## src/rtl/fetch_unit.sv

```systemverilog
// rtl/fetch_unit.sv - instruction fetch stage: PC, single-outstanding memory port, {pc, instr} FIFO
module fetch_unit #(
  parameter logic [31:0] RESET_VECTOR = 32'h00000000,
  parameter int          FIFO_DEPTH   = 2
) (
  input  logic        clk,
  input  logic        rst_n,
  output logic        mem_req_o,
  output logic [31:0] mem_addr_o,
  input  logic        mem_ack_i,
  input  logic [31:0] mem_rdata_i,
  input  logic        redirect_i,
  input  logic [31:0] redirect_pc_i,
  output logic        instr_valid_o,
  output logic [31:0] instr_o,
  output logic [31:0] instr_pc_o,
  input  logic        instr_ready_i
);

  localparam int PW = (FIFO_DEPTH > 1) ? $clog2(FIFO_DEPTH) : 1;
  localparam int CW = PW + 1;
  localparam logic [CW-1:0] DEPTH_C = CW'(FIFO_DEPTH);

  typedef enum logic [1:0] {
    IDLE    = 2'd0,
    REQ     = 2'd1,
    DISCARD = 2'd2
  } state_t;

  state_t        state_q;
  logic          mem_req_q;
  logic [31:0]   addr_q;
  logic [31:0]   fetch_pc_q, fetch_pc_d;
  logic [CW-1:0] count_q, count_d;
  logic [PW-1:0] rd_ptr_q, rd_ptr_d;
  logic [PW-1:0] wr_ptr_q, wr_ptr_d;
  logic [31:0]   pc_mem_q    [FIFO_DEPTH];
  logic [31:0]   instr_mem_q [FIFO_DEPTH];

  logic          ack_hit;
  logic          push;
  logic          pop;
  logic          space_d;
  logic [31:0]   redirect_target;

  // An ack only counts while a request is actually on the bus.
  assign ack_hit         = mem_req_q & mem_ack_i;
  // Only acks for the live (non-discarded) request produce data; redirect kills same-edge push/pop.
  assign push            = (state_q == REQ) & ack_hit & ~redirect_i;
  assign pop             = instr_valid_o & instr_ready_i & ~redirect_i;
  assign redirect_target = {redirect_pc_i[31:2], 2'b00};
  assign space_d         = (count_d < DEPTH_C);

  // FIFO occupancy, pointers and fetch PC for the coming edge; redirect flushes everything.
  always_comb begin
    count_d    = count_q;
    rd_ptr_d   = rd_ptr_q;
    wr_ptr_d   = wr_ptr_q;
    fetch_pc_d = fetch_pc_q;
    if (redirect_i) begin
      count_d    = '0;
      rd_ptr_d   = '0;
      wr_ptr_d   = '0;
      fetch_pc_d = redirect_target;
    end else begin
      count_d  = count_q + CW'(push) - CW'(pop);
      rd_ptr_d = rd_ptr_q + PW'(pop);
      wr_ptr_d = wr_ptr_q + PW'(push);
      if (push) begin
        fetch_pc_d = fetch_pc_q + 32'd4;
      end
    end
  end

  // Fetch FSM with registered request/address; a request is only raised when a FIFO slot is free.
  always_ff @(posedge clk or negedge rst_n) begin
    if (!rst_n) begin
      state_q   <= IDLE;
      mem_req_q <= 1'b0;
      addr_q    <= RESET_VECTOR;
    end else begin
      case (state_q)
        IDLE: begin
          if (redirect_i || space_d) begin
            state_q   <= REQ;
            mem_req_q <= 1'b1;
          end
          addr_q <= fetch_pc_d;
        end
        REQ: begin
          if (ack_hit) begin
            if (redirect_i || space_d) begin
              state_q   <= REQ;
              mem_req_q <= 1'b1;
            end else begin
              state_q   <= IDLE;
              mem_req_q <= 1'b0;
            end
            addr_q <= fetch_pc_d;
          end else if (redirect_i) begin
            // Outstanding request must still complete; its data will be dropped.
            state_q <= DISCARD;
          end
        end
        DISCARD: begin
          if (ack_hit) begin
            state_q   <= REQ;
            mem_req_q <= 1'b1;
            addr_q    <= fetch_pc_d;
          end
        end
        default: begin
          state_q   <= IDLE;
          mem_req_q <= 1'b0;
          addr_q    <= fetch_pc_d;
        end
      endcase
    end
  end

  // FIFO bookkeeping and fetch PC.
  always_ff @(posedge clk or negedge rst_n) begin
    if (!rst_n) begin
      fetch_pc_q <= RESET_VECTOR;
      count_q    <= '0;
      rd_ptr_q   <= '0;
      wr_ptr_q   <= '0;
    end else begin
      fetch_pc_q <= fetch_pc_d;
      count_q    <= count_d;
      rd_ptr_q   <= rd_ptr_d;
      wr_ptr_q   <= wr_ptr_d;
    end
  end

  // FIFO storage; contents are qualified by count, so no reset is needed.
  always_ff @(posedge clk) begin
    if (push) begin
      pc_mem_q[wr_ptr_q]    <= fetch_pc_q;
      instr_mem_q[wr_ptr_q] <= mem_rdata_i;
    end
  end

  assign mem_req_o     = mem_req_q;
  assign mem_addr_o    = addr_q;
  assign instr_valid_o = (count_q != '0);
  assign instr_o       = instr_valid_o ? instr_mem_q[rd_ptr_q] : 32'h0;
  assign instr_pc_o    = instr_valid_o ? pc_mem_q[rd_ptr_q]    : 32'h0;

endmodule

```

## config.mk

```make
export PLATFORM = asap7
export DESIGN_NAME = fetch_unit
export DESIGN_NICKNAME = d
export VERILOG_FILES = /design/src/rtl/fetch_unit.sv
export SDC_FILE = /design/constraint.sdc
export NUM_CORES = 1
export LEC_CHECK = 0
export ABC_AREA = 1
export BUFFER_PORTS_ARGS = -buffer_cell BUFx4_ASAP7_75t_R
export CAP_MARGIN = 5
export CORE_AREA = 1 1 18.7 18.9
export CORNER = TC
export CTS_CLUSTER_DIAMETER = 10
export DETAILED_ROUTE_END_ITERATION = 8
export DIE_AREA = 0 0 19.7 19.9
export PLACE_DENSITY = 0.86
export SLEW_MARGIN = 10
export SYNTH_ARGS = -nofsm -noshare
export SYNTH_HDL_FRONTEND = slang
export SYNTH_SLANG_ARGS = --single-unit
```

## constraint.sdc

```tcl
# times in ps, capacitances in fF
create_clock -name clk -period 260 [get_ports clk]
set_input_delay 52 -clock clk [delete_from_list [all_inputs] [get_ports clk]]
set_output_delay 52 -clock clk [all_outputs]
set_load 0.5 [all_outputs]
```

## Yosys cells after proc, flatten, opt, wreduce, memory -nomap -nowiden

Memory sizes are Yosys's and may differ from the RTL's.
Cells that the tools add are included.

| operators by class | value |
|---|---|
| multiplexer cells | 22 |
| bitwise gates (word level) | 6 |
| add/sub/neg operators | 5 |
| reduce and logical (&&, ||, !) cells | 6 |
| magnitude comparators | 1 |
| eq/ne operators | 7 |

Operators with widths:

| kind | count |
|---|---|
| 32-bit 2-to-1 mux | 6 |
| 32-bit by 3-bit adder with 32-bit output (second input constant) | 1 |
| 2-bit 2-to-1 mux | 5 |
| 1-bit 2-to-1 mux | 9 |
| 2-bit inequality test (second input constant) | 3 |
| 2-bit one-hot mux with 3 select lines | 1 |
| 3-bit AND reduction | 2 |
| 1-bit bitwise AND | 5 |
| 3-bit inequality test (second input constant) | 1 |
| 1-bit one-hot mux with 3 select lines | 1 |
| 1-bit adder | 2 |
| 2-bit by 1-bit adder with 2-bit output | 1 |
| 2-bit by 1-bit == test with 1-bit output (second input constant) | 1 |
| 2-bit == test (second input constant) | 1 |
| 2-bit logical NOT | 1 |
| 2-bit < comparator (second input constant) | 1 |
| 2-bit by 1-bit inequality test with 1-bit output (second input constant) | 1 |
| 2-bit nonzero test | 1 |
| 2-bit OR reduction | 1 |
| 2-bit by 1-bit subtractor with 2-bit output | 1 |
| 1-bit logical OR | 1 |
| 1-bit inverter | 1 |

| word-level totals | value |
|---|---|
| memory bits (writable) | 128 |
| memories kept | 2 |
| output and inout port bits | 98 |
| logic and storage cells | 56 |
| register bits after elaboration | 71 |
| input port bits | 69 |

Memory list:

| memory | depth | bits a word | rd ports | clocked after Yosys merged registers in | wr ports | RTL line | text |
|---|---|---|---|---|---|---|---|
| instr_mem_q | 2 | 32 | 1 | 0 | 1 | 38 | `logic [31:0] instr_mem_q [FIFO_DEPTH];` |
| pc_mem_q | 2 | 32 | 1 | 0 | 1 | 37 | `logic [31:0] pc_mem_q [FIFO_DEPTH];` |

## Depth between registers and ports, before layout

Gate-level depths: netlist (run 1).

| depth | value |
|---|---|
| depth after elaboration | 11 |
| gate-level depth with buffers | 12 |
| gate-level depth less buffers | 11 |

## Worst setup path before layout (run 1)

OpenSTA, ideal clock, no wires.

| timing path | value |
|---|---|
| kind | register to register |
| from | register fetch_pc_q[6] |
| to | register addr_q[21] (netlist: mem_addr_o[21]) |
| setup time | 24.9 ps |
| path slack | -25.6 ps |
| data arrival time | 260.7 ps |
| path buffers | 0 |
| clock period less this slack | 285.6 ps |
| data required time | 235.1 ps |
| cell stages (with the launch flop) | 9 |
| path through | DFFASRHQNx1 NOR2x1 NAND2x1 NOR2x1 AND3x2 NAND2x1 XOR2x2 AOI21x1 AOI21x1 |

| on the way | value |
|---|---|
| word-level cells in the longest chain between the ends | 5 |

RTL lines:

| item | RTL line | text |
|---|---|---|
| from (decl) | 33 | `logic [31:0] fetch_pc_q, fetch_pc_d;` |
| from (signal assigned) | 129 | `fetch_pc_q <= fetch_pc_d;` |
| 32-bit by 3-bit adder with 32-bit output (*) | 70 | `fetch_pc_d = fetch_pc_q + 32'd4;` |
| 32-bit 2-to-1 mux (*) | 69 | `if (push) begin` |
| 32-bit 2-to-1 mux (*) | 60 | `if (redirect_i) begin` |
| 32-bit 2-to-1 mux | 91, 106 |  |
| 32-bit 2-to-1 mux (*) | -- |  |
| to (signal assigned) | 88 | `addr_q <= fetch_pc_d;` |
| to (signal assigned) | 99 | `addr_q <= fetch_pc_d;` |
| to (signal assigned) | 109 | `addr_q <= fetch_pc_d;` |
| to (decl) | 32 | `logic [31:0] addr_q;` |

Every way passes the cells marked *; elsewhere a longest branch is shown, timed or not. The select of a mux whose other input is x is not followed.
A chain may end at the register's enable or synchronous reset.

## Final worst setup path (run 1)

| timing path | value |
|---|---|
| from | register count_q[0] |
| to | output instr_o[17] |

| on the way | value |
|---|---|
| word-level cells in the longest chain between the ends | 2 |

RTL lines:

| item | RTL line | text |
|---|---|---|
| from (decl) | 34 | `logic [CW-1:0] count_q, count_d;` |
| from (signal assigned) | 130 | `count_q <= count_d;` |
| 2-bit nonzero test | 146 | `assign instr_valid_o = (count_q != '0);` |
| 32-bit 2-to-1 mux | 147 | `assign instr_o = instr_valid_o ? instr_mem_q[rd_ptr_q] : 32'h0;` |
| to (decl) | 15 | `output logic [31:0] instr_o,` |

No other way between the ends.

==> run metrics, run 1 <==
grt total ovfl 0; setup ws final -99.84 ps; routed wire length per instance between 2 and 2.5 µm; Worst-path clk slew 20 ps; H-tree depth 4; CP cell instances NAND2x2 > BUFx12f > OA21x2 > OA21x2 > BUFx4; critical path class reg -> out; Clock Sinks 199; # IOs roughly 170; final hold vios 0; Critical Path Stages 5; DR vias 12280; hold slack around 5.5 ps; row count 66; CP dominant cell by count OA21x2; Core ar. roughly 310 µm²; Final setup viols 260; first-pass GRT wire length roughly 6 mm; CP max-delay cell DFFASRHQNx1; DIE AREA 392.0 µm²; largest net degree at the start of global routing 36; YS warnings 1; clock root cell BUFx4; CTS Buffer Depth 2; worst r2r dst state_q[0]$_DFFE_PN0P_; dpl hpwl 2.374 mm; IO Port Bufs 164; Worst Min Path Start redirect_pc_i[21]; vias in the first global route roughly 12000; final max-slew violation count 0; Clock Latency Late Sink 90 ps; Die X 19.70 µm; unrepaired setup endpoints after global routing true; share of post-route cells with drive strength above 1 between 40% and 50%; 1st-iter DRT viols around 240; Critical Path Fanout Max 26; Post-DP Area around 190 µm²; Yosys reg bits just under 200; failing checks negative setup slack; TNS Setup -12256 ps; Slew headroom 48.84%; VDD IR-drop max 7533 µV; proportion of netlist area held by the largest area contributor around a quarter; startpoint type of the worst setup path flop; Worst Hold Path Cells 4; Critical Path Sink Type primary output; total track usage about an eighth; placed insts 1665; nets 1723; ANT cells 0; MaxCap Viol Count 0; CTS tree done; CTS Buf Count 17; Die H 19.90 µm; post-synth top area cell DFFHQNx1; fin area 219.2 µm²; hold endpoint fetch_pc_q[21]$_DFF_PN0_; PwrDens approximately 21000 nW/µm²; Slew @ Worst Pin about 160 ps; Placer Congestion between 0.5 and 0.6; Power Total 4.648 mW; CP Data Arrival Time about 300 ps; Cell Area, Synth around 150 µm²; Worst Path Buf+Inv 2; Max stage delay on crit path 71 ps; largest cells by area after synthesis DFFHQNx1 (24%), DFFASRHQNx1 (17%), NOR2x1 (12%), OA21x2 (8.7%), AO21x1 (8.3%); DRC viols 0; filler instances 1148; count of different cell masters after synthesis 40; post-DR vias/cell just under 7; Hold/Removal Path Class in -> reg; Final Core Density 69.66%; clk_skew 8.801 ps; leading cell types in the layout, fill and taps excluded INVx1 (246), AO21x1 (147), NOR2x2 (138); synthesized instance count 1264; FF-to-FF Start count_q[0]$_DFF_PN0_; syn avg cell area 0.1225 µm²; Pleak 224.5 nW; WP data required approximately 210 ps; worst slack, placed -48.12 ps; final WL between 4 and 5 mm; Final period util 138.4%; minimum setup slack among reg-to-reg paths -63 ps; most common cell after layout, fill and taps aside INVx1; post-synthesis sequential area ratio 41.50%; cell family with most CP delay flip-flops; Max Clock Freq 2779 MHz; Detailed Routing Iterations Pass 1 4; non-filler cells, final 1799; cells on worst reg2reg path 11; synth-to-layout area growth 41.62%; final critical-path required period 359.8 ps; antenna viol nets, final 0; status complete, but fails checks; Initial Utilization 49.19%
kinds of logic after synthesis:
group | share of synthesized area (%)
AND/OR/NAND/NOR | 21.78
buffers and inverters | 12.84
AO/OA/AOI/OAI | 22.47
flip-flops | 41.50
other | 0.02826
XOR/XNOR | 1.385
cell usage after synthesis (all sizes together):
cell / number
BUF: 86
DFFASRHQN: 71
OR2: 4
NOR2: 216
OA21: 132
AND4: 1
AOI21: 47
NAND3: 14
AOI22: 1
XNOR2: 3
AO21: 151
NAND2: 56
AND2: 27
OR3: 2
OAI21: 16
OR4: 1
INV: 264
DFFHQN: 128
AO22: 4
NOR3: 12
TIEHI: 1
XOR2: 10
AND3: 17
cell type report:
cell class / count / area [µm²] / share of cell area, %
clock inverter: 15 / 3.368 / 1.537
timing repair buffer: 384 / 48.46 / 22.11
tie: 71 / 3.106 / 1.417
inverter: 264 / 11.94 / 5.448
tap: 132 / 3.849 / 1.756
multi-input combinational: 717 / 80.86 / 36.89
clock buffer: 17 / 3.368 / 1.537
sequential: 199 / 64.24 / 29.31
state kept, by name, summed over array words and instances (netlist names):
register and flops:
mem_req_o 1, instr_mem_q 64, mem_addr_o 32, rd_ptr_q 1
fetch_pc_q 32, state_q 2, wr_ptr_q 1, count_q 2
pc_mem_q 64
where the power goes:
part | internal, mW | switching, mW
combinational | 1.22 | 1.05
sequential | 1.51 | 0.148
clock | 0.314 | 0.404
total | 3.05 | 1.60
repair_timing:
action | 4_1_cts | 5_1_grt
hold buffers | 14 | 1
gates resized for setup | 223 | 116
hold endpoints to repair | 49 | 1
setup endpoints to repair | 254 | 261
pin swaps | 61 | 57
setup buffers | 38 | 16
gates cloned | 33 | 5
how the worst max path moves through the flow:
stage                          startpoint                endpoint
global placement                mem_ack_i  state_q[0]$_DFFE_PN0P_
global route         count_q[1]$_DFF_PN0_             instr_o[17]
detailed placement              mem_ack_i  state_q[0]$_DFFE_PN0P_
CTS                  count_q[1]$_DFF_PN0_             instr_o[17]
floorplan           mem_req_o$_DFFE_PN0P_   mem_req_o$_DFFE_PN0P_
finish               count_q[0]$_DFF_PN0_             instr_o[17]
routing by layer:
layer | track usage, % | wire [µm] | vias up
M5 | 3.095 | 141 | 2
M6 | 0 | 1 | 2
M1 | - | - | 4555
M4 | 2.925 | 485 | 150
M3 | 26.37 | 2126 | 960
M2 | 26.72 | 1306 | 6609
M7 | 0 | 4 | -
worst register-to-register path, stage delays in order, from the launching register on:
cell,delay (ps)
DFFASRHQNx1,71
NAND2x2,37
BUFx3,27
BUFx6f,16
NAND2x2,11
NOR2x2,17
AO21x1,28
AND2x2,28
NAND2x2,12
NAND2x2,20
OAI21x1,22
OAI21x1,17
(Power assumes the default switching activity.)
==> run 2: changes to the inputs <==
--- a/config.mk
+++ b/config.mk
@@ -14,6 +14,7 @@
 export DETAILED_ROUTE_END_ITERATION = 8
 export DIE_AREA = 0 0 19.7 19.9
 export PLACE_DENSITY = 0.86
+export SETUP_SLACK_MARGIN = 40.0
 export SLEW_MARGIN = 10
 export SYNTH_ARGS = -nofsm -noshare
 export SYNTH_HDL_FRONTEND = slang
==> constraint.sdc (replaced) <==
# times in ps, capacitances in fF
create_clock -name clk -period 260 [get_ports clk]
set_input_delay 52 -clock clk [delete_from_list [all_inputs] [get_ports clk]]
set_output_delay 52 -clock clk [all_outputs]
set_load 10 [all_outputs]
==> run 2 against run 1 <==
Against the previous run: the run still ends with negative setup slack unresolved; power rose by 19%; cell area is 2.1% higher; fmax fell by 3.4%; sequential share of layout area is 0.59 points lower; sequential cell count unchanged; critical path type unchanged.
==> run metrics, run 2 (synthesis gave the netlist of run 1 again) <==
status complete, but fails checks; failing checks negative setup slack; Slew @ Worst Pin 154.3 ps; final max-slew violation count 0; CTS Buffer Depth 2; Reg power frac between 30 and 40%; Hold/Removal Path Class in -> reg; first-pass GRT wire length about 5.6 mm; top flop regs instr_mem_q: 64 flops, pc_mem_q: 64 flops; Core ar. 314.7 µm²; share of post-route cells with drive strength above 1 49.05%; Detailed Routing Iterations Pass 1 6; IO Port Bufs 164; Clock Latency Late Sink between 90 and 100 ps; leading cell types in the layout, fill and taps excluded INVx1 (231), BUFx6f (150), AO21x1 (147); setup ws final -112.4 ps; clk_skew 7.846 ps; clock root cell BUFx4; Final setup viols 260; Worst Min Path Start redirect_pc_i[16]; Worst-path clk slew 21 ps; 1st-iter DRT viols around 270; Internal 3.359 mW; MaxCap Viol Count 0; largest net degree at the start of global routing 40; Slew headroom 51.79%; Die H ~20 µm; FF-to-FF Start count_q[0]$_DFF_PN0_; Initial Utilization 49.19%; nets 1748; H-tree depth 4; WP data required 208 ps; dpl hpwl roughly 2.4 mm; grt total ovfl 0; CTS Buf Count 17; # IOs around 170; placed insts 1671; row count 66; DIE AREA 392.0 µm²; Final Core Density 71.10%; post-DR vias/cell 6.919; Final period util 143.2%; final critical-path required period 372.4 ps; vias in the first global route between 10000 and 15000; CP Data Arrival Time 320 ps; Sequential Area 64.24 µm²; ANT cells 0; Comb pwr share about 54%; Max Clock Freq 2685 MHz; most common cell after layout, fill and taps aside INVx1; switching share of total power between 30% and 40%; Critical Path Sink Type primary output; final hold vios 0; startpoint type of the worst setup path flop; Die X 19.70 µm; Placer Congestion 0.5835; critical path class reg -> out; first element of the critical path count_q[0]$_DFF_PN0_; DR vias 12620; CTS tree done; routed wire length per instance 2.297 µm; final WL approximately 4.2 mm; filler instances 1102; Clock Sinks 199; PwrDens 24630 nW/µm²; Pleak 232.9 nW; NetSw 2.152 mW; antenna viol nets, final 0; non-filler cells, final ~1800; Clock power frac about 16%; unrepaired setup endpoints after global routing true; Critical Path Fanout Max 17; multi-input logic area 80.51 µm²; VDD IR-drop max 7923 µV; synth-to-layout area growth 44.54%; DRC viols 0; total track usage 11.24%
-- run 2: critical path, stage by stage, from the launching register on --
cell and delay (ps):
DFFASRHQNx1 74, NAND2x2 37, BUFx6f 33, OA21x2 27
OA21x2 26, BUFx6f 24
-- run 2: path summary, 6_finish.rpt --
path / end / slack, ps / depth (start not counted)
max reg2reg: mem_req_o$_DFFE_PN0P_ / -72 / 12
min: fetch_pc_q[16]$_DFF_PN0_ / 5 / 4
min reg2reg: instr_mem_q[0][31]$_DFFE_PP_ / 64 / 2
max: instr_pc_o[15] / -112 / 5
min in group asynchronous: mem_addr_o[28]$_DFFE_PN0P_ / 9 / 4
max in group asynchronous: fetch_pc_q[24]$_DFF_PN0_ / 144 / 5
-- run 2: layout make-up --
| type | count | area share (%) |
|---|---|---|
| Timing Repair Buffer | 412 | 23.34 |
| Clock inverter | 8 | 0.9059 |
| Clock buffer | 24 | 2.503 |
| Multi-Input combinational cell | 714 | 35.99 |
| Tie cell | 71 | 1.388 |
| Sequential cell | 199 | 28.71 |
| Tap cell | 132 | 1.721 |
| Inverter | 264 | 5.435 |
-- run 2: routing by layer --
metal / GRT usage, % / wire length, µm / up-vias
M1: - / - / 4602
M2: 24.02 / 1294 / 6801
M3: 25.08 / 2266 / 1080
M4: 2.695 / 490 / 138
M5: 2.408 / 138 / 0
M6: 0 / 0 / 0
M7: 0 / 0 / -
-- run 2: power groups by stage --
stage               combinational [mW]  clock (mW)  sequential, mW
global placement                  2.29           0            1.68
floorplan                         1.95           0            1.66
CTS                               2.60       0.855            1.65
global route                      3.07       0.888            1.68
detailed placement                2.31           0            1.69
finish                            2.99       0.861            1.66
-- run 2: per-stage QoR --
step	setup TNS, ps	setup WS (ps)	area [µm²]	hold WS (ps)	total power [mW]
after floorplan	-3012	-30.89	164.1	30.84	3.612
after global placement	-4205	-32.64	187.4	63.40	3.966
after detailed placement	-4750	-35.98	187.4	64.28	3.998
after CTS	-10061	-104.6	208.7	0.02717	5.111
after global routing	-16398	-123.2	223.7	0.9499	5.632
final	-14534	-112.4	223.7	5.483	5.511
-- run 2: timing repair --
action	in CTS	in global routing
hold endpoints to repair	50	0
gates cloned	13	15
setup buffers	29	50
gates resized for setup	214	229
pin swaps	57	42
endpoints found under the setup margin	292	294
hold buffers	14	0
==> run 3: changes to the inputs <==
--- a/config.mk
+++ b/config.mk
@@ -14,8 +14,9 @@
 export DETAILED_ROUTE_END_ITERATION = 8
 export DIE_AREA = 0 0 19.7 19.9
 export PLACE_DENSITY = 0.86
-export SETUP_SLACK_MARGIN = 40.0
+export SETUP_SLACK_MARGIN = 5.0
 export SLEW_MARGIN = 10
 export SYNTH_ARGS = -nofsm -noshare
 export SYNTH_HDL_FRONTEND = slang
 export SYNTH_SLANG_ARGS = --single-unit
+export TNS_END_PERCENT = 100
==> run 3 against run 2 <==
Against the previous run: largest power group unchanged; utilization fell by 0.18 points; die area unchanged; clock-buffer cell count is 2 lower; non-clock buffer count decreased by 3; fmax up 1.3%; cell area shrank 0.25%; global-route usage grew 0.37 points; cell count fell by 0.11%; the flow still finishes with violations (negative setup slack); wire length fell by 4.0%; power is 2.5% lower; clock skew increased by 2.4 ps.
==> run metrics, run 3 (synthesis gave the netlist of run 1 again) <==
status complete, but fails checks; failing checks negative setup slack; Worst-path clk slew approximately 22 ps; largest net degree at the start of global routing 36; 1st-iter DRT viols 218; DR vias 12360; VDD IR-drop max 7297 µV; routed wire length per instance 2.207 µm; Critical Path Fanout Max 17; Pleak 232.9 nW; Detailed Routing Iterations Pass 1 3; Final setup viols 257; most common cell after layout, fill and taps aside INVx1; critical path class reg -> out; non-filler cells, final 1822; Final Core Density 70.92%; routed length on M2 1.317 mm; MaxCap Viol Count 0; vias in the first global route between 10000 and 15000; post-DR vias/cell 6.784; Internal 3.231 mW; final hold vios 0; CTS Buffer Depth 2; Final period util 141.4%; final max-slew violation count 0; Critical Path Sink Type primary output; Die H 19.90 µm; worst slack, placed -48.30 ps; Initial Utilization 49.19%; Core ar. about 310 µm²; clock root cell BUFx4; Comb pwr share between 50% and 60%; CTS Buf Count 17; ANT cells 0; Clock Latency Late Sink approximately 91 ps; grt total ovfl 0; GR peak layer M2; setup ws final -107.5 ps; Slew headroom 45.10%; first-pass GRT wire length 5.802 mm; leading cell types in the layout, fill and taps excluded INVx1 (231), NOR2x2 (155), AO21x1 (147); WP data required 208 ps; dpl hpwl around 2.4 mm; share of post-route cells with drive strength above 1 49.76%; wire length on M4 between 400 and 500 µm; grt M3 use 24.81%; switching share of total power 39.86%; # IOs 167; PwrDens 24080 nW/µm²; Post-DP Area 187.1 µm²; final WL 4.021 mm; nets 1746; Clock Sinks 199; unrepaired setup endpoints after global routing true; antenna viol nets, final 0; M3 routed WL 2.141 mm; Hold/Removal Path Class in -> reg; NetSw 2.142 mW; DRC viols 0; Reg power frac 30.9%; Slew @ Worst Pin 175.7 ps; final critical-path required period ~370 ps; startpoint type of the worst setup path flop; Die X about 20 µm; synth-to-layout area growth 44.18%; CP Data Arrival Time 316 ps; M2 GRT Util 25.95%; total track usage 11.61%; clk_skew approximately 10 ps; fin area 223.2 µm²; H-tree depth 4; Placer Congestion 0.5754; top flop regs instr_mem_q: 64 flops, pc_mem_q: 64 flops; Max Clock Freq 2721 MHz; DIE AREA between 300 and 400 µm²; IO Port Bufs ~160; placed insts 1670; Clock power frac 13.2%; CTS tree done; row count 66; global-route M4 utilization between 3 and 4%
run 3: changes by cell type in the layout (fill, tap and decap cells not counted), sizes merged:
cell / change
BUF: -5
INV: +3
AND2: +1
CKINVDC: -1
run 3: through the flow:
| stage | TNS (ps) | power, mW | hold WS (ps) |
|---|---|---|---|
| 2_1_floorplan | -2780 | 3.598 | 30.84 |
| 3_3_place_gp | -5309 | 3.947 | 63.41 |
| 3_5_place_dp | -5859 | 3.976 | 64.63 |
| 4_1_cts | -10595 | 5.100 | 3.079 |
| 5_1_grt | -13432 | 5.500 | -1.540 |
| 6_report | -11714 | 5.373 | 2.563 |
run 3: what timing repair did:
action	4_1_cts	5_1_grt
pin swaps	38	64
gates cloned	27	4
setup buffers	44	40
hold endpoints to repair	46	1
hold buffers	12	1
endpoints found under the setup margin	273	292
gates resized for setup	320	165
run 3: worst max-delay path, cell delays in order (launching register included):
cell	delay (ps)
DFFASRHQNx1	74
NAND2x2	37
BUFx6f	33
OA21x2	26
OA21x2	25
BUFx6f	24
run 3: layer usage:
layer	up-vias	part of all wire, %
M1	4598	-
M2	6739	33
M3	920	53
M4	103	12
M5	0	2.0
M6	0	0
M7	-	0
run 3: power groups by stage:
stage,registers [mW],clock network (mW),logic (mW)
global route,1.67,0.738,3.09
CTS,1.65,0.709,2.74
global placement,1.68,0,2.26
detailed placement,1.69,0,2.29
finish,1.66,0.711,3.00
floorplan,1.66,0,1.93
run 3: worst paths after layout:
path,start,endpoint,slack [ps],cells after the start
max,count_q[0]$_DFF_PN0_,instr_pc_o[15],-108,5
min,redirect_pc_i[21],fetch_pc_q[21]$_DFF_PN0_,3,4
max reg2reg,count_q[0]$_DFF_PN0_,state_q[0]$_DFFE_PN0P_,-59,11
min reg2reg,instr_mem_q[0][30]$_DFFE_PP_,instr_mem_q[0][30]$_DFFE_PP_,64,2
max in group asynchronous,rst_n,fetch_pc_q[30]$_DFF_PN0_,166,4
min in group asynchronous,rst_n,mem_addr_o[13]$_DFFE_PN0P_,14,4
run 3: final cells by class:
class                   count  area [µm²]
fillers                  1108       91.50
multi-input cells         715       81.49
flip-flops and latches    199       64.24
repair buffers            409       52.30
inverters                 264       12.16
clock buffers              22       4.184
well taps                 132       3.849
tie cells                  71       3.106
clock inverters            10       1.837
